The PDK used here is ASAP7 with modified .lib files: the timing, capacitance and power values were changed, while the .lef, .gds and wire RC files are unchanged. All results below are for the modified .lib, and differ from what the original PDK gives.

File: src/rtl/d_reg_arbiter_if.sv
// d_reg_arbiter_if: bundles the requester-side and storage-side signals of the
// shared-register write arbiter.
//   REQ   per-requester write request (bit i = requester i)
//   DIN   packed requester data words, requester i on [i*W +: W]
//   GNT   registered one-hot grant
//   Q     shared register contents
//   QV    one-cycle pulse in the cycle after Q is loaded
//   OWNER index of the requester that last loaded Q
// Modports: master = requester/environment side, slave = arbiter side.
interface d_reg_arbiter_if #(
  parameter int N  = 4,
  parameter int W  = 8,
  parameter int LN = 2
);
  logic [N-1:0]   REQ;
  logic [N*W-1:0] DIN;
  logic [N-1:0]   GNT;
  logic [W-1:0]   Q;
  logic           QV;
  logic [LN-1:0]  OWNER;

  modport master (output REQ, DIN, input GNT, Q, QV, OWNER);
  modport slave  (input REQ, DIN, output GNT, Q, QV, OWNER);
endinterface

File: src/rtl/d_reg_arbiter.sv
// d_reg_arbiter: round-robin write sequencer sharing one W-bit register
// between N requesters.
//   C    clock, rising edge
//   RN   asynchronous active-low reset
//   bus  d_reg_arbiter_if.slave (REQ, DIN in; GNT, Q, QV, OWNER out)
//
// state | meaning
// IDLE  | no grant active; pick next requester from PTR upward when REQ != 0
// GRANT | one requester granted; load its word into Q on the next edge
module d_reg_arbiter #(
  parameter int N  = 4,
  parameter int W  = 8,
  parameter int LN = 2
) (
  input  logic            C,
  input  logic            RN,
  d_reg_arbiter_if.slave  bus
);

  typedef enum logic {IDLE = 1'b0, GRANT = 1'b1} state_t;

  state_t        state;
  logic [LN-1:0] ptr;
  logic [LN-1:0] win;
  logic [N-1:0]  gnt_r;
  logic [W-1:0]  q_r;
  logic          qv_r;
  logic [LN-1:0] owner_r;

  logic [LN-1:0] sel;
  logic          found;
  logic [LN:0]   idx_sum;
  logic [LN-1:0] idx;
  logic [N-1:0]  sel_onehot;
  logic [W-1:0]  din_sel;
  logic [LN-1:0] ptr_next;

  // Scan upward from ptr, wrapping at N, and take the first active request.
  always_comb begin
    sel     = '0;
    found   = 1'b0;
    idx_sum = '0;
    idx     = '0;
    for (int i = 0; i < N; i++) begin
      idx_sum = {1'b0, ptr} + (LN+1)'(i);
      if (idx_sum >= (LN+1)'(N)) idx_sum = idx_sum - (LN+1)'(N);
      idx = idx_sum[LN-1:0];
      if (!found && bus.REQ[idx]) begin
        found = 1'b1;
        sel   = idx;
      end
    end
  end

  assign sel_onehot = N'(1) << sel;

  // Data comes from the live DIN of the committed winner, so a requester
  // that withdraws during GRANT still has its word captured at that edge.
  always_comb begin
    din_sel = '0;
    for (int i = 0; i < N; i++) begin
      if (win == LN'(i)) din_sel = bus.DIN[i*W +: W];
    end
  end

  assign ptr_next = (win == LN'(N-1)) ? '0 : win + LN'(1);

  always_ff @(posedge C or negedge RN) begin
    if (!RN) begin
      state   <= IDLE;
      ptr     <= '0;
      win     <= '0;
      gnt_r   <= '0;
      q_r     <= '0;
      qv_r    <= 1'b0;
      owner_r <= '0;
    end else begin
      case (state)
        IDLE: begin
          qv_r <= 1'b0;
          if (found) begin
            gnt_r <= sel_onehot;
            win   <= sel;
            state <= GRANT;
          end else begin
            gnt_r <= '0;
          end
        end
        GRANT: begin
          q_r     <= din_sel;
          owner_r <= win;
          qv_r    <= 1'b1;
          ptr     <= ptr_next;
          gnt_r   <= '0;
          state   <= IDLE;
        end
        default: begin
          gnt_r <= '0;
          qv_r  <= 1'b0;
          state <= IDLE;
        end
      endcase
    end
  end

  assign bus.GNT   = gnt_r;
  assign bus.Q     = q_r;
  assign bus.QV    = qv_r;
  assign bus.OWNER = owner_r;

endmodule
File: src/flat_wrapper.sv
// flat-port wrapper written by rule: the top's interface ports become plain ports
module d_reg_arbiter_flat 
#(
  parameter int N  = 4,
  parameter int W  = 8,
  parameter int LN = 2
)
  (C, RN, bus_REQ, bus_DIN, bus_GNT, bus_Q, bus_QV, bus_OWNER);
  d_reg_arbiter_if #(.N(N), .W(W), .LN(LN)) bus_i ();
  input  logic C;
  input  logic RN;
  input wire logic [$bits(bus_i.REQ)-1:0] bus_REQ;
  input wire logic [$bits(bus_i.DIN)-1:0] bus_DIN;
  output wire logic [$bits(bus_i.GNT)-1:0] bus_GNT;
  output wire logic [$bits(bus_i.Q)-1:0] bus_Q;
  output wire logic [$bits(bus_i.QV)-1:0] bus_QV;
  output wire logic [$bits(bus_i.OWNER)-1:0] bus_OWNER;
  assign bus_i.REQ = bus_REQ;
  assign bus_i.DIN = bus_DIN;
  assign bus_GNT = bus_i.GNT;
  assign bus_Q = bus_i.Q;
  assign bus_QV = bus_i.QV;
  assign bus_OWNER = bus_i.OWNER;
  d_reg_arbiter #(.N(N), .W(W), .LN(LN)) u_core (.C(C), .RN(RN), .bus(bus_i));
endmodule
File: config.mk
export PLATFORM = asap7
export DESIGN_NAME = d_reg_arbiter_flat
export DESIGN_NICKNAME = d
export VERILOG_FILES = /design/src/rtl/d_reg_arbiter_if.sv /design/src/rtl/d_reg_arbiter.sv /design/src/flat_wrapper.sv
export SDC_FILE = /design/constraint.sdc
export NUM_CORES = 1
export LEC_CHECK = 0
export BC_NLDM_LIB_FILES = /design/modified/asap7sc7p5t_AO_RVT_FF_nldm_211120.lib /design/modified/asap7sc7p5t_INVBUF_RVT_FF_nldm_220122.lib /design/modified/asap7sc7p5t_OA_RVT_FF_nldm_211120.lib /design/modified/asap7sc7p5t_SIMPLE_RVT_FF_nldm_211120.lib /design/modified/asap7sc7p5t_SEQ_RVT_FF_nldm_220123.lib
export BUFFER_PORTS_ARGS = -buffer_cell BUFx2_ASAP7_75t_R
export CORE_MARGIN = 2.5
export CORE_UTILIZATION = 46
export CORNER = BC
export CTS_BUF_LIST = BUFx4_ASAP7_75t_R BUFx8_ASAP7_75t_R
export DETAILED_ROUTE_END_ITERATION = 16
export GPL_ROUTABILITY_DRIVEN = 0
export MAX_ROUTING_LAYER = M5
export PLACE_DENSITY_LB_ADDON = 0.3
export SYNTH_ARGS = -nofsm -noshare
export SYNTH_HDL_FRONTEND = slang
export SYNTH_SLANG_ARGS = --single-unit
File: constraint.sdc
# times in ps, capacitances in fF
create_clock -name C -period 170 [get_ports C]
set_clock_uncertainty 20 [all_clocks]
set_input_delay 8.5 -clock C [delete_from_list [all_inputs] [get_ports C]]
set_output_delay 8.5 -clock C [all_outputs]
set_load 0.5 [all_outputs]
File: asap7_excerpts/config.mk
# Some lines of asap7/config.mk
# A value set with ?= is a default, which the design's own settings replace.
export DONT_USE_CELLS          = *x1p*_ASAP7* *xp*_ASAP7*
export DONT_USE_CELLS          += SDF* ICG*
export MIN_ROUTING_LAYER       ?= M2
export MIN_CLK_ROUTING_LAYER   ?= M4
export MAX_ROUTING_LAYER       ?= M7
File: asap7_excerpts/tech.lef
# Some lines of asap7/lef/asap7_tech_1x_201209.lef
LAYER M2
  TYPE ROUTING ;
  DIRECTION HORIZONTAL ;
  WIDTH 0.018 ;
  PITCH 0.045 0.036 ;
END M2
LAYER M3
  TYPE ROUTING ;
  DIRECTION VERTICAL ;
  PITCH 0.036 ;
  WIDTH 0.018 ;
END M3
LAYER M4
  TYPE ROUTING ;
  DIRECTION HORIZONTAL ;
  PITCH 0.048 ;
  WIDTH 0.024 ;
END M4
LAYER M5
  TYPE ROUTING ;
  DIRECTION VERTICAL ;
  PITCH 0.048 ;
  WIDTH 0.024 ;
END M5
LAYER M6
  TYPE ROUTING ;
  DIRECTION HORIZONTAL ;
  PITCH 0.064 ;
  WIDTH 0.032 ;
END M6
LAYER M7
  TYPE ROUTING ;
  DIRECTION VERTICAL ;
  PITCH 0.064 ;
  WIDTH 0.032 ;
  TYPE ROUTING ;
  DIRECTION VERTICAL ;
END M7
# Some lines of asap7/lef/asap7sc7p5t_28_R_1x_220121a.lef
SITE asap7sc7p5t
  CLASS CORE ;
  SIZE 0.054 BY 0.270 ;
END asap7sc7p5t
File: asap7_excerpts/setRC.tcl
# Some lines of asap7/setRC.tcl
# kohm/um and fF/um, for estimates until the routed wires are extracted.
set_layer_rc -layer M2 -resistance 4.62311E-02 -capacitance 1.84542E-01
set_layer_rc -layer M3 -resistance 3.63251E-02 -capacitance 1.53955E-01
set_layer_rc -layer M4 -resistance 2.03083E-02 -capacitance 1.89434E-01
set_layer_rc -layer M5 -resistance 1.93005E-02 -capacitance 1.71593E-01
set_layer_rc -layer M6 -resistance 1.18619E-02 -capacitance 1.76146E-01
set_layer_rc -layer M7 -resistance 1.25311E-02 -capacitance 1.47030E-01
set_wire_rc -signal -resistance 3.23151E-02 -capacitance 1.73323E-01
set_wire_rc -clock -resistance 5.13971E-02 -capacitance 1.44549E-01
File: asap7_excerpts/modified/cells.lib
/* Modified .lib (not the original ASAP7 values) */
/* An excerpt, not the whole library; the values are the modified ones that the flow read. Cells:
   for some kinds of gate, the type with the most instances after synthesis (run 1). It also covers
   part of the worst setup path after synthesis (run 1). Delay tables are given for some arcs of
   that path, cut to the rows and columns near its slews and loads. Where several tables fit an
   arc's edges, the slowest sets its delay; tables that set no delay on this path are left out.
   Further tables are examples, with their first few index points only. All files have the units and
   conditions of the first. Everything else is left out. */
/* /design/modified/asap7sc7p5t_AO_RVT_FF_nldm_211120.lib (modified) */
library (asap7sc7p5t_AO_RVT_FF_nldm_211120) {
  delay_model : table_lookup;
  capacitive_load_unit (1,ff);
  leakage_power_unit : "1pW";
  time_unit : "1ps";
  voltage_unit : "1V";
  nom_voltage : 0.77;
  lu_table_template (delay_template_7x7_x1) {
    variable_1 : input_net_transition;
    variable_2 : total_output_net_capacitance;
  }
  cell (AO21x1_ASAP7_75t_R) {
    area : 0.08748;
    leakage_power () {
      value : 72.1733;
    }
    pin (Y) {
      direction : output;
      function : "(A1 * A2) + (B)";
      timing () {
        related_pin : "A1";
        timing_sense : positive_unate;
        timing_type : combinational;
        cell_rise (delay_template_7x7_x1) {
          index_1 ("5, 10");
          index_2 ("0.72, 1.44");
          values ( \
            "8.4908, 10.0572", \
            "9.09537, 10.6643" \
          );
        }
      }
    }
    pin (A1) {
      direction : input;
      capacitance : 0.725409;
    }
    pin (A2) {
      direction : input;
      capacitance : 0.741982;
    }
    pin (B) {
      direction : input;
      capacitance : 0.742322;
    }
  }
}
/* /design/modified/asap7sc7p5t_INVBUF_RVT_FF_nldm_220122.lib (modified) */
library (asap7sc7p5t_INVBUF_RVT_FF_nldm_211120) {
  lu_table_template (delay_template_7x7_x1) {
    variable_1 : input_net_transition;
    variable_2 : total_output_net_capacitance;
  }
  cell (BUFx12f_ASAP7_75t_R) {
    area : 0.26244;
    pin (Y) {
      direction : output;
      function : "A";
      timing () {
        related_pin : "A";
        timing_sense : positive_unate;
        timing_type : combinational;
        cell_rise (delay_template_7x7_x1) {
          index_1 ("10, 20");
          index_2 ("5.76, 11.52");
          values ( \
            "11.6953, 13.328", \
            "13.8849, 15.5364" \
          );
        }
      }
    }
    pin (A) {
      direction : input;
      capacitance : 2.44564;
    }
  }
  cell (BUFx2_ASAP7_75t_R) {
    area : 0.0729;
    leakage_power () {
      value : 66.1037;
    }
    pin (Y) {
      direction : output;
      function : "A";
    }
    pin (A) {
      direction : input;
      capacitance : 0.542419;
    }
  }
  cell (BUFx6f_ASAP7_75t_R) {
    area : 0.1458;
    pin (Y) {
      direction : output;
      function : "A";
      timing () {
        related_pin : "A";
        timing_sense : positive_unate;
        timing_type : combinational;
        cell_rise (delay_template_7x7_x1) {
          index_1 ("10, 20, 40");
          index_2 ("2.88, 5.76, 11.52, 23.04");
          values ( \
            "11.2246, 12.7119, 15.2744, 20.0203", \
            "13.4556, 14.9601, 17.5337, 22.3084", \
            "16.512, 18.0587, 20.6968, 25.4698" \
          );
        }
      }
    }
    pin (A) {
      direction : input;
      capacitance : 1.25317;
    }
  }
  cell (INVx1_ASAP7_75t_R) {
    area : 0.04374;
    leakage_power () {
      value : 25.7668;
    }
    pin (Y) {
      direction : output;
      function : "!A";
      timing () {
        related_pin : "A";
        timing_sense : negative_unate;
        timing_type : combinational;
        cell_rise (delay_template_7x7_x1) {
          index_1 ("5, 10");
          index_2 ("0.72, 1.44");
          values ( \
            "3.34624, 4.6186", \
            "4.2985, 5.70207" \
          );
        }
      }
    }
    pin (A) {
      direction : input;
      capacitance : 0.615344;
    }
  }
}
/* /design/modified/asap7sc7p5t_OA_RVT_FF_nldm_211120.lib (modified) */
library (asap7sc7p5t_OA_RVT_FF_nldm_211120) {
  lu_table_template (delay_template_7x7_x1) {
    variable_1 : input_net_transition;
    variable_2 : total_output_net_capacitance;
  }
  power_lut_template (power_template_7x7_x1) {
    variable_1 : input_transition_time;
    variable_2 : total_output_net_capacitance;
  }
  cell (OA211x2_ASAP7_75t_R) {
    area : 0.11664;
    leakage_power () {
      value : 104.376;
    }
    pin (Y) {
      direction : output;
      function : "(A1 * B * C) + (A2 * B * C)";
      timing () {
        related_pin : "B";
        timing_sense : positive_unate;
        timing_type : combinational;
        when : "(A1 * A2 * C)";
        cell_fall (delay_template_7x7_x1) {
          index_1 ("5, 10, 20");
          index_2 ("1.44, 2.88, 5.76");
          values ( \
            "24.0366, 26.7428, 31.0415", \
            "25.5252, 28.2283, 32.5369", \
            "28.4653, 31.1722, 35.4825" \
          );
        }
      }
      internal_power () {
        related_pin : "C";
        when : "(!A1 * A2 * B)";
        rise_power (power_template_7x7_x1) {
          index_1 ("5, 10, 20");
          index_2 ("1.44, 2.88, 5.76");
          values ( \
            "0.345876, 0.354917, 0.368834", \
            "0.342668, 0.351404, 0.365441", \
            "0.338687, 0.346067, 0.350371" \
          );
        }
      }
    }
    pin (A1) {
      direction : input;
      capacitance : 0.470814;
    }
    pin (A2) {
      direction : input;
      capacitance : 0.496265;
    }
    pin (B) {
      direction : input;
      capacitance : 0.380205;
    }
    pin (C) {
      direction : input;
      capacitance : 0.389117;
    }
  }
}
/* /design/modified/asap7sc7p5t_SIMPLE_RVT_FF_nldm_211120.lib (modified) */
library (asap7sc7p5t_SIMPLE_RVT_FF_nldm_250407) {
  lu_table_template (delay_template_7x7) {
    variable_1 : input_net_transition;
    variable_2 : total_output_net_capacitance;
  }
  power_lut_template (power_template_7x7) {
    variable_1 : input_transition_time;
    variable_2 : total_output_net_capacitance;
  }
  cell (AND3x1_ASAP7_75t_R) {
    area : 0.08748;
    cell_leakage_power : 39.3342;
    leakage_power () {
      value : 39.3342;
    }
    pin (Y) {
      direction : output;
      function : "(A * B * C)";
      timing () {
        related_pin : "A";
        timing_sense : positive_unate;
        timing_type : combinational;
        cell_rise (delay_template_7x7) {
          index_1 ("5, 10");
          index_2 ("0.72, 1.44, 2.88");
          values ( \
            "10.5827, 12.3027, 15.2396", \
            "11.4264, 13.1368, 16.0692" \
          );
        }
      }
    }
    pin (A) {
      direction : input;
      capacitance : 0.672922;
    }
    pin (B) {
      direction : input;
      capacitance : 0.63082;
    }
    pin (C) {
      direction : input;
      capacitance : 0.66478;
    }
  }
  cell (NAND2x1_ASAP7_75t_R) {
    area : 0.08748;
    cell_leakage_power : 37.9719;
    leakage_power () {
      value : 37.9719;
    }
    pin (Y) {
      direction : output;
      function : "(!A) + (!B)";
      timing () {
        related_pin : "B";
        timing_sense : negative_unate;
        timing_type : combinational;
        cell_fall (delay_template_7x7) {
          index_1 ("5, 10");
          index_2 ("0.72, 1.44");
          values ( \
            "4.31768, 5.61819", \
            "5.28241, 6.83982" \
          );
        }
      }
      internal_power () {
        related_pin : "B";
        rise_power (power_template_7x7) {
          index_1 ("5, 10");
          index_2 ("0.72, 1.44, 2.88");
          values ( \
            "0.427337, 0.467217, 0.503707", \
            "0.389756, 0.424357, 0.464602" \
          );
        }
      }
    }
    pin (A) {
      direction : input;
      capacitance : 1.12214;
    }
    pin (B) {
      direction : input;
      capacitance : 1.12377;
    }
  }
  cell (NOR2x1_ASAP7_75t_R) {
    area : 0.08748;
    cell_leakage_power : 23.8539;
    leakage_power () {
      value : 23.8539;
    }
    pin (Y) {
      direction : output;
      function : "(!A * !B)";
      timing () {
        related_pin : "A";
        timing_sense : negative_unate;
        timing_type : combinational;
        cell_rise (delay_template_7x7) {
          index_1 ("5, 10");
          index_2 ("0.72, 1.44");
          values ( \
            "6.58985, 8.42458", \
            "7.77353, 9.66682" \
          );
        }
      }
    }
    pin (A) {
      direction : input;
      capacitance : 1.05676;
    }
    pin (B) {
      direction : input;
      capacitance : 1.07106;
    }
  }
  cell (OR3x1_ASAP7_75t_R) {
    area : 0.08748;
    cell_leakage_power : 34.2191;
    leakage_power () {
      value : 34.2191;
    }
    pin (Y) {
      direction : output;
      function : "(A) + (B) + (C)";
      timing () {
        related_pin : "C";
        timing_sense : positive_unate;
        timing_type : combinational;
        cell_fall (delay_template_7x7) {
          index_1 ("5, 10");
          index_2 ("0.72, 1.44");
          values ( \
            "16.7859, 18.9679", \
            "17.5376, 19.7188" \
          );
        }
      }
    }
    pin (A) {
      direction : input;
      capacitance : 0.516419;
    }
    pin (B) {
      direction : input;
      capacitance : 0.484418;
    }
    pin (C) {
      direction : input;
      capacitance : 0.510552;
    }
  }
  cell (TIEHIx1_ASAP7_75t_R) {
    area : 0.04374;
    cell_leakage_power : 0.501611;
    leakage_power () {
      value : 0.501611;
    }
    pin (H) {
      direction : output;
      function : "1";
    }
  }
  cell (XOR2x2_ASAP7_75t_R) {
    area : 0.16038;
    cell_leakage_power : 89.9004;
    leakage_power () {
      value : 89.9004;
    }
    pin (Y) {
      direction : output;
      function : "(A * !B) + (!A * B)";
      timing () {
        related_pin : "A";
        timing_sense : non_unate;
        timing_type : combinational;
        cell_rise (delay_template_7x7) {
          index_1 ("5, 10, 20");
          index_2 ("1.44, 2.88, 5.76");
          values ( \
            "19.0114, 21.1391, 24.7611", \
            "20.2191, 22.3502, 25.9714", \
            "22.3193, 24.4522, 28.0757" \
          );
        }
      }
    }
    pin (A) {
      direction : input;
      capacitance : 0.846452;
    }
    pin (B) {
      direction : input;
      capacitance : 0.919479;
    }
  }
}
/* /design/modified/asap7sc7p5t_SEQ_RVT_FF_nldm_220123.lib (modified) */
library (asap7sc7p5t_SEQ_RVT_FF_nldm_220123) {
  lu_table_template (delay_template_7x7) {
    variable_1 : input_net_transition;
    variable_2 : total_output_net_capacitance;
  }
  power_lut_template (passive_power_template_7x1) {
    variable_1 : input_transition_time;
  }
  cell (DFFASRHQNx1_ASAP7_75t_R) {
    area : 0.37908;
    leakage_power () {
      value : 167.79;
    }
    pin (QN) {
      direction : output;
      function : "IQN";
      timing () {
        related_pin : "CLK";
        timing_sense : non_unate;
        timing_type : rising_edge;
        cell_rise (delay_template_7x7) {
          index_1 ("5, 10, 20");
          index_2 ("0.72, 1.44");
          values ( \
            "34.7273, 38.0473", \
            "36.1515, 39.4809", \
            "38.6968, 42.0266" \
          );
        }
      }
    }
    pin (CLK) {
      direction : input;
      capacitance : 0.593719;
      internal_power () {
        when : "(!D * !RESETN * !SETN * !QN)";
        rise_power (passive_power_template_7x1) {
          index_1 ("5, 10, 20");
          values ( \
            "0.404745, 0.398889, 0.393216" \
          );
        }
      }
    }
    pin (D) {
      direction : input;
      capacitance : 0.735646;
    }
    pin (RESETN) {
      direction : input;
      capacitance : 0.947433;
    }
    pin (SETN) {
      direction : input;
      capacitance : 1.37406;
    }
    ff (IQN,IQNN) {
      clear : "!SETN";
      clocked_on : "CLK";
      next_state : "!D";
      preset : "!RESETN";
    }
  }
}
Results with the modified .lib:
Word level (Yosys, flattened, before mapping)

Cells that the tools add are included.

Flip-flop bits (word level): 20
Input bits: 38
Output and inout bits: 15

Add/subtract/negate cells: 8
Order comparisons: 8
Equality and inequality tests: 3
Shifts and indexed selects: 1
Mux-type cells: 30
Bitwise gates (word level): 1
Reduce and logical (&&, ||, !) cells: 8

Operators by type and width:

| operator            | count |
|---|---|
| $mux 8              | 4 |
| $mux 2              | 9 |
| $lt 2x3->1 const B  | 4 |
| $ge 3x3->1 const B  | 3 |
| $mux 1              | 9 |
| $bmux 1 s2          | 4 |
| $pmux 4 s2          | 1 |
| $sub 2x1->2 const B | 4 |
| $add 2x2->3 const B | 2 |
| $eq 2x2->1 const B  | 2 |
| $mux 4              | 1 |
| $pmux 1 s2          | 2 |
| $shl 1x2->4 const A | 1 |
| $add 2x1->3 const B | 1 |
| $ge 2x3->1 const B  | 1 |
| $logic_and 1x1->1   | 3 |
| $logic_not 1->1     | 3 |
| $add 2x1->2 const B | 1 |
| $eq 2x1->1 const B  | 1 |
| $logic_not 2->1     | 1 |
| $reduce_and 2->1    | 1 |
| $not 1->1           | 1 |

Depth between registers and ports, before layout

Gate-level depths: netlist (run 1).

Depth after elaboration: 17
Gate-level depth with buffers: 6
Mapped depth without buffers: 4

Worst setup path before layout (run 1)

OpenSTA, ideal clock, no wires.

Path kind: register to register
Start point: register u_core.win[1]
End point: register u_core.q_r[6] (netlist: u_core.bus.Q[6])
Arrival: 114.9 ps
Data required time: 135.6 ps
Setup slack: 20.7 ps
Stages on the path, launching flop included: 7
Buffers on the path: 2
Clock period less this slack: 149.3 ps
Cell sequence: DFFASRHQNx1 BUFx6f BUFx12f NAND2x1 OA211x2 OR3x1 OAI21x1

Longest elaborated chain between the ends: 5
Elaborated cells on any way between the ends: 8
Classes of those cells: 3 x eq/ne; 4 x mux; 1 x reduce/logical

RTL lines:

| what                   | RTL line            | text |
|---|---|---|
| from (decl)            | d_reg_arbiter.sv:24 | `logic [LN-1:0] win;` |
| from (signal assigned) | d_reg_arbiter.sv:83 | `win <= sel;` |
| $logic_not 2->1        | d_reg_arbiter.sv:62 | `if (win == LN'(i)) din_sel = bus.DIN[i*W +: W];` |
| $mux 8 (3 in a row)    | d_reg_arbiter.sv:62 |  |
| $mux 8 (*)             | d_reg_arbiter.sv:62 |  |
| to (signal assigned)   | d_reg_arbiter.sv:90 | `q_r <= din_sel;` |
| to (decl)              | d_reg_arbiter.sv:26 | `logic [W-1:0] q_r;` |

Every way passes the cells marked *; elsewhere a longest branch is shown, timed or not.
A chain may end at the register's enable or synchronous reset.

Final worst setup path (run 1)

Start point: register u_core.win[1]
End point: register u_core.q_r[2] (netlist: u_core.bus.Q[2])

The elaborated chain is that of the path after synthesis.

Use of the excerpt's cells after synthesis (run 1)

Cells by type:

| library cell                 | count | area of all instances (µm²) |
|---|---|---|
| INVx1                        | 36    | 1.575 |
| DFFASRHQNx1                  | 20    | 7.582 |
| NAND2x1                      | 19    | 1.662 |
| OA211x2                      | 17    | 1.983 |
| AO21x1                       | 7     | 0.612 |
| OR3x1                        | 7     | 0.612 |
| AND3x1                       | 5     | 0.437 |
| BUFx2                        | 4     | 0.292 |
| NOR2x1                       | 3     | 0.262 |
| BUFx12f                      | 1     | 0.262 |
| XOR2x2                       | 1     | 0.160 |
| BUFx6f                       | 1     | 0.146 |
| TIEHIx1                      | 1     | 0.044 |
| types not in the excerpt (8) | 21    | 2.318 |
| total                        | 143   | 17.948 |

Slew, load and delay along the worst setup path after synthesis (run 1)

OpenSTA, ideal clock, no wires.

Path kind: register to register
Launch clock arrival: 0.0 ps

Arcs:

| library cell | timing arc | edge in and out | slew at the input (ps) | load capacitance (fF) | cell delay (ps) | arrival at the output (ps) |
|---|---|---|---|---|---|---|
| DFFASRHQNx1  | CLK -> QN  | rise -> rise    | 0.0                    | 1.25                  | 35.8            | 35.8 |
| BUFx6f       | A -> Y     | rise -> rise    | 16.1                   | 8.13                  | 15.1            | 50.9 |
| BUFx12f      | A -> Y     | rise -> rise    | 10.3                   | 11.22                 | 13.3            | 64.2 |
| NAND2x1      | B -> Y     | rise -> fall    | 9.0                    | 0.37                  | 4.4             | 68.6 |
| OA211x2      | B -> Y     | fall -> fall    | 4.9                    | 0.51                  | 22.3            | 90.8 |
| OR3x1        | C -> Y     | fall -> fall    | 8.4                    | 1.20                  | 18.7            | 109.6 |
| OAI21x1      | B -> Y     | fall -> rise    | 9.3                    | 0.74                  | 5.3             | 114.9 |

Arrival: 114.9 ps
Data required time: 135.6 ps
Setup slack: 20.7 ps

Results with the modified .lib:
==> results.yml, run 1 <==
cells_and_area:
  postLayoutCellArea_um2: 29.9
  final_nets: 336
  drive_gt1_frac: 0.569
  syn_to_final_growth_pct: 66.5
  fillCellCount: 167
  fin_util: 0.817
  seq_area_um2: 7.58
  antenna-diode-count: 0
  multi_input_area_um2: 7.96
  final_cells: 341
outcome:
  status: "complete, but fails checks"
  violations: "hold timing"
worst_setup_path:
  crit_family: "flip-flops"
  crit_fanout: 16
  critPathSlowestCell: "DFFASRHQNx1"
  path_cells: "BUFx6f -> NAND2x1 -> OA211x2 -> BUFx2 -> OR3x1 -> OAI21x1"
  cp.arrival_ps: 166
  critPathLaunchType: "register"
  worstPathRequired_ps: 172
  max_stage_delay_ps: 45
  end_kind: "register"
  cp_num_buf_inv: 2
  crit_type: "register to register"
drt:
  m2_length_um: 166
  drt_iter0_drc: 30
  detail-route-antenna-nets: 0
  dr.pass1.iters: 3
  routed-wl-m4_um: 63
  drcViolationCount: 0
  vias: 1891
  viasPerCell: 5.55
  wl_per_cell_um: 1.65
  wl_um: 564
  wl_m3_um: 279
placement:
  hpwl_um: 382
  placed_area_um2: 23.5
  port_buffers: 52
  place_inst: 255
die:
  num_rows: 22
  initial_core_util: 0.491
  core_area_um2: 36.6
  die_w_um: 11.2
  dieArea_um2: 126
  ios: 53
  die_height_um: 11.2
pwr:
  peakVddDrop_mv: 19.2
  leakage_uw: 0.0113
  total_power_uw: 1440
  powerDensity_nw_per_um2: 48100
synthesis:
  ys_types: 21
  syn_area_um2: 17.9
  avgSynthCellArea_um2: 0.126
  synthCells: 143
  yosys_warnings: 1
  synth-seq-area-share: 0.422
  synth-seq-cells: 20
clocking:
  tritoncts: "done"
  clock_latency_ps: 35
  numCtsBuffers: 3
  clk_pin_slew_ps: 16
  cts_htree_levels: 1
  clock_sinks: 20
  clockBufferDepth: 2
  root_buffer: "BUFx4"
timing:
  tightest_slew_ps: 64.4
  report.final.slew_viol_count: 0
  fmax_mhz: 6080
  layout_min_cycle_time_ps: 164
  rsz0062_at_grt: "false"
  setup_viol: 0
  whs_ps: -0.238
  tns_ps: 0
  finalCritPeriodShare: 0.968
  relSlewSlack: 0.799
  hold_viol: 2
global_route:
  grtUsageTotal: 0.0711
  grt_max_degree: 21
  grt_pass1_wl_um: 878
  grt_pass1_vias: 1855
  globalRouteOverflowTotal: 0
run:
  max_cap_violations: 0
hold_path:
  hp-class: "input pin to async pin"
[Yosys cell counts, drive strengths merged]
library cell,instances,share of area
OR3,7,0.034
AND3,5,0.024
DFFASRHQN,20,0.42
OR4,1,0.0057
INV,36,0.088
NAND2,19,0.093
AO21,7,0.034
OA211,17,0.11
OAI21,8,0.052
OA22,1,0.0081
OA21,4,0.023
XOR2,1,0.0089
BUF,7,0.044
AO221,1,0.0081
OAI22,1,0.0081
AND2,4,0.019
NOR2,3,0.015
TIEHI,1,0.0024
[cells by family after synthesis]
| family | Yosys count | synth area share |
|---|---|---|
| buffers and inverters | 43 | 0.132 |
| other | 1 | 0.00244 |
| AOI/OAI and AO/OA | 39 | 0.244 |
| and+or+nand+nor | 39 | 0.191 |
| xor gates and xnor gates | 1 | 0.00894 |
| DFF | 20 | 0.422 |
[what timing repair did]
action	CTS	global route
setup buffers	0	1
setup endpoints to repair	0	5
hold buffers	81	0
hold endpoints to repair	35	0
gates resized for setup	0	3
[tightest hold or removal path, stage by stage]
cell and delay, ps:
BUFx2 9, BUFx2 10, BUFx2 10, BUFx2 10, BUFx2 30
[worst paths after layout]
kind / start / slack (ps) / cells past startpoint / end
max in group asynchronous: RN / 116 / 5 / u_core.bus.GNT[2]
max reg2reg: u_core.win[1] / 6 / 6 / u_core.bus.Q[2]
min reg2reg: u_core.bus.Q[0] / 15 / 1 / u_core.bus.Q[0]
min: RN / -0.2 / 5 / u_core.bus.Q[0]
max: u_core.win[1] / 6 / 6 / u_core.bus.Q[2]
min in group C: bus_DIN[23] / 0.4 / 6 / u_core.bus.Q[7]
[area by class of cell]
cell class / count / area share
Tap cell: 44 / 0.0429
Clock inverter: 1 / 0.00195
Inverter: 36 / 0.0527
Clock buffer: 3 / 0.0102
Sequential cell: 20 / 0.254
Timing Repair Buffer: 138 / 0.343
Tie cell: 20 / 0.0293
Multi-Input combinational cell: 79 / 0.266
[routing by layer]
layer | share of wire | track usage | vias up
M6 | 0 | - | 0
M2 | 0.29 | 0.0934 | 954
M4 | 0.11 | 0.0250 | 38
M7 | 0 | - | -
M3 | 0.49 | 0.120 | 153
M1 | - | - | 746
M5 | 0.098 | 0.0272 | 0
[flip-flops by register name, summed over array words and instances (netlist names)]
signal            flops
u_core.bus.QV         1
u_core.bus.GNT        4
u_core.state          1
u_core.bus.Q          8
u_core.bus.OWNER      2
u_core.ptr            2
u_core.win            2
[layout by cell type, fill, tap and decap left out]
master	instances
BUFx2	133
INVx1	36
DFFASRHQNx1	20
TIEHIx1	20
NAND2x1	19
OA211x2	17
OAI21x1	8
AO21x1	7
OR3x1	7
AND3x1	5
AND2x2	4
OA21x2	4
NOR2x1	3
BUFx4	3
BUFx3	3
BUFx6f	2
OR4x1	1
OAI22x1	1
OA22x2	1
XOR2x2	1
AO221x1	1
INVx2	1
[stage by stage]
step / hold slack [ps] / setup WS [ps]
floorplan: -27.4 / 20.7
global placement: -2.23 / 18.6
detailed placement: -1.72 / 16.5
CTS: 0.131 / 3.30
global route: 0.319 / 1.80
finish: -0.238 / 5.50
[where the power goes]
group / total (uW) / switching [uW] / internal, uW
Clock: 140 / 60.2 / 79.7
Combinational: 907 / 279 / 628
Sequential: 391 / 56.2 / 335
Total: 1440 / 396 / 1040
No activity file was read; power rests on OpenSTA's default activity.
==> run 2, diff against run 1 <==
Clock period 170 ps to 190 ps, I/O delays scaled along.
Results with the modified .lib:
==> results.yml, run 2 (synthesized netlist as in run 1, its figures left out) <==
drt:
  dr.pass1.iters: 3
  detail-route-antenna-nets: 0
  vias: 1756
  wl_um: 545
  drcViolationCount: 0
  wl_per_cell_um: 1.68
  drt_iter0_drc: 33
  viasPerCell: 5.42
worst_setup_path:
  cp_num_buf_inv: 3
  crit_path_frequent_cell: "BUFx2"
  end_kind: "register"
  worstPathRequired_ps: 191
  path_cells: "BUFx3 -> NAND2x1 -> OA211x2 -> BUFx2 -> OR3x1 -> BUFx2 -> OAI21x1"
  critPathSlowestCell: "DFFASRHQNx1"
  critPathLaunchType: "register"
  r2r_start: "u_core.win[1]"
  rrSetupSlack_ps: 3
  crit_fanout: 29
  rr_worst_depth: 7
  reg2reg_to: "u_core.bus.Q[0]"
  crit_type: "register to register"
  cp.arrival_ps: 188
  max_stage_delay_ps: 41
  crit_family: "buffers and inverters"
  startpoint: "u_core.win[1]"
die:
  initial_core_util: 0.491
  die_w_um: 11.2
  dieArea_um2: 126
  num_rows: 22
  ios: 53
  die_height_um: 11.2
  core_area_um2: 36.6
timing:
  finalCritPeriodShare: 0.985
  whs_ps: 1.69
  tns_ps: 0
  rsz0062_at_grt: "false"
  report.final.slew_viol_count: 0
  fmax_mhz: 5350
  relSlewSlack: 0.792
  setup_viol: 0
  hold_viol: 0
  layout_min_cycle_time_ps: 187
  tightest_slew_ps: 66.6
clocking:
  cts_resized: 0
  clock_sinks: 20
  clockBufferDepth: 2
  numCtsBuffers: 3
  clk_pin_slew_ps: 15
  postCtsSetupBuffers: 0
  root_buffer: "BUFx4"
  clock_latency_ps: 34
  cts_htree_levels: 1
  tritoncts: "done"
cells_and_area:
  seq_area_um2: 7.58
  fillCellCount: 198
  largest_register_ffs: 8
  final_nets: 320
  drive_gt1_frac: 0.543
  final_cells: 324
  layout_commonest_cell: "BUFx2"
  antenna-diode-count: 0
  multi_input_area_um2: 7.96
  layout_common_cells: "BUFx2 (118), INVx1 (36), DFFASRHQNx1 (20), TIEHIx1 (20), NAND2x1 (19)"
  syn_to_final_growth_pct: 59.0
pwr:
  peakVddDrop_mv: 13.4
  leakage_uw: 0.0107
  powerDensity_nw_per_um2: 45300
placement:
  place_inst: 255
  port_buffers: 52
  hpwl_um: 384
run:
  max_cap_violations: 0
global_route:
  grt_pass1_wl_um: 827
  grtUsageTotal: 0.0674
  globalRouteOverflowTotal: 0
  grt_pass1_vias: 1767
  grt_max_degree: 30
hold_path:
  hp-class: "input pin to async pin"
outcome:
  status: "completed"
-- run 2: timing repair --
item                       4_1_cts  5_1_grt
hold buffers                    66        0
hold endpoints to repair        35        0
setup endpoints to repair        0        0
-- run 2: cell type report --
class                           count  area share
Clock buffer                        3      0.0107
Inverter                           36      0.0552
Timing Repair Buffer              122       0.314
Tap cell                           44      0.0450
Sequential cell                    20       0.266
Multi-Input combinational cell     79       0.279
Tie cell                           20      0.0307
-- run 2: metal layers --
layer / vias to the layer above / GRT usage / routed length, um
M3: 104 / 0.118 / 285
M2: 902 / 0.0842 / 158
M7: - / - / 0
M5: 0 / 0.0282 / 52
M1: 713 / - / -
M6: 0 / - / 0
M4: 37 / 0.0199 / 48
-- run 2: worst max-delay path by stage --
stage                                  to  slack (ps)  cells after the start
after floorplan           u_core.bus.Q[6]          41                      6
after global placement    u_core.bus.Q[5]          32                      5
after detailed placement  u_core.bus.Q[0]          29                      5
after CTS                 u_core.bus.Q[0]           7                      7
after global routing      u_core.bus.Q[0]         0.2                      7
final                     u_core.bus.Q[0]           3                      7
-- run 2: power by group --
part	total (uW)	internal [uW]	switching (uW)
Sequential	354	300	54.1
Clock	121	69.8	51.7
Combinational	816	568	248
Total	1290	938	353
-- run 2: tightest hold or removal path, cell delays in order --
cell   delay [ps]
BUFx2           9
BUFx2          10
BUFx2          10
BUFx2          10
BUFx2          30
-- run 2: through the flow --
step	cell area [um^2]	utilization	power (uW)	worst slack, ps
final	28.5	0.780	1290	2.92
after global placement	23.4	0.640	949	31.6
after global routing	28.5	0.780	1330	0.162
after floorplan	18.8	-	842	40.7
after CTS	28.5	0.780	1280	6.78
after detailed placement	23.4	0.640	959	28.8
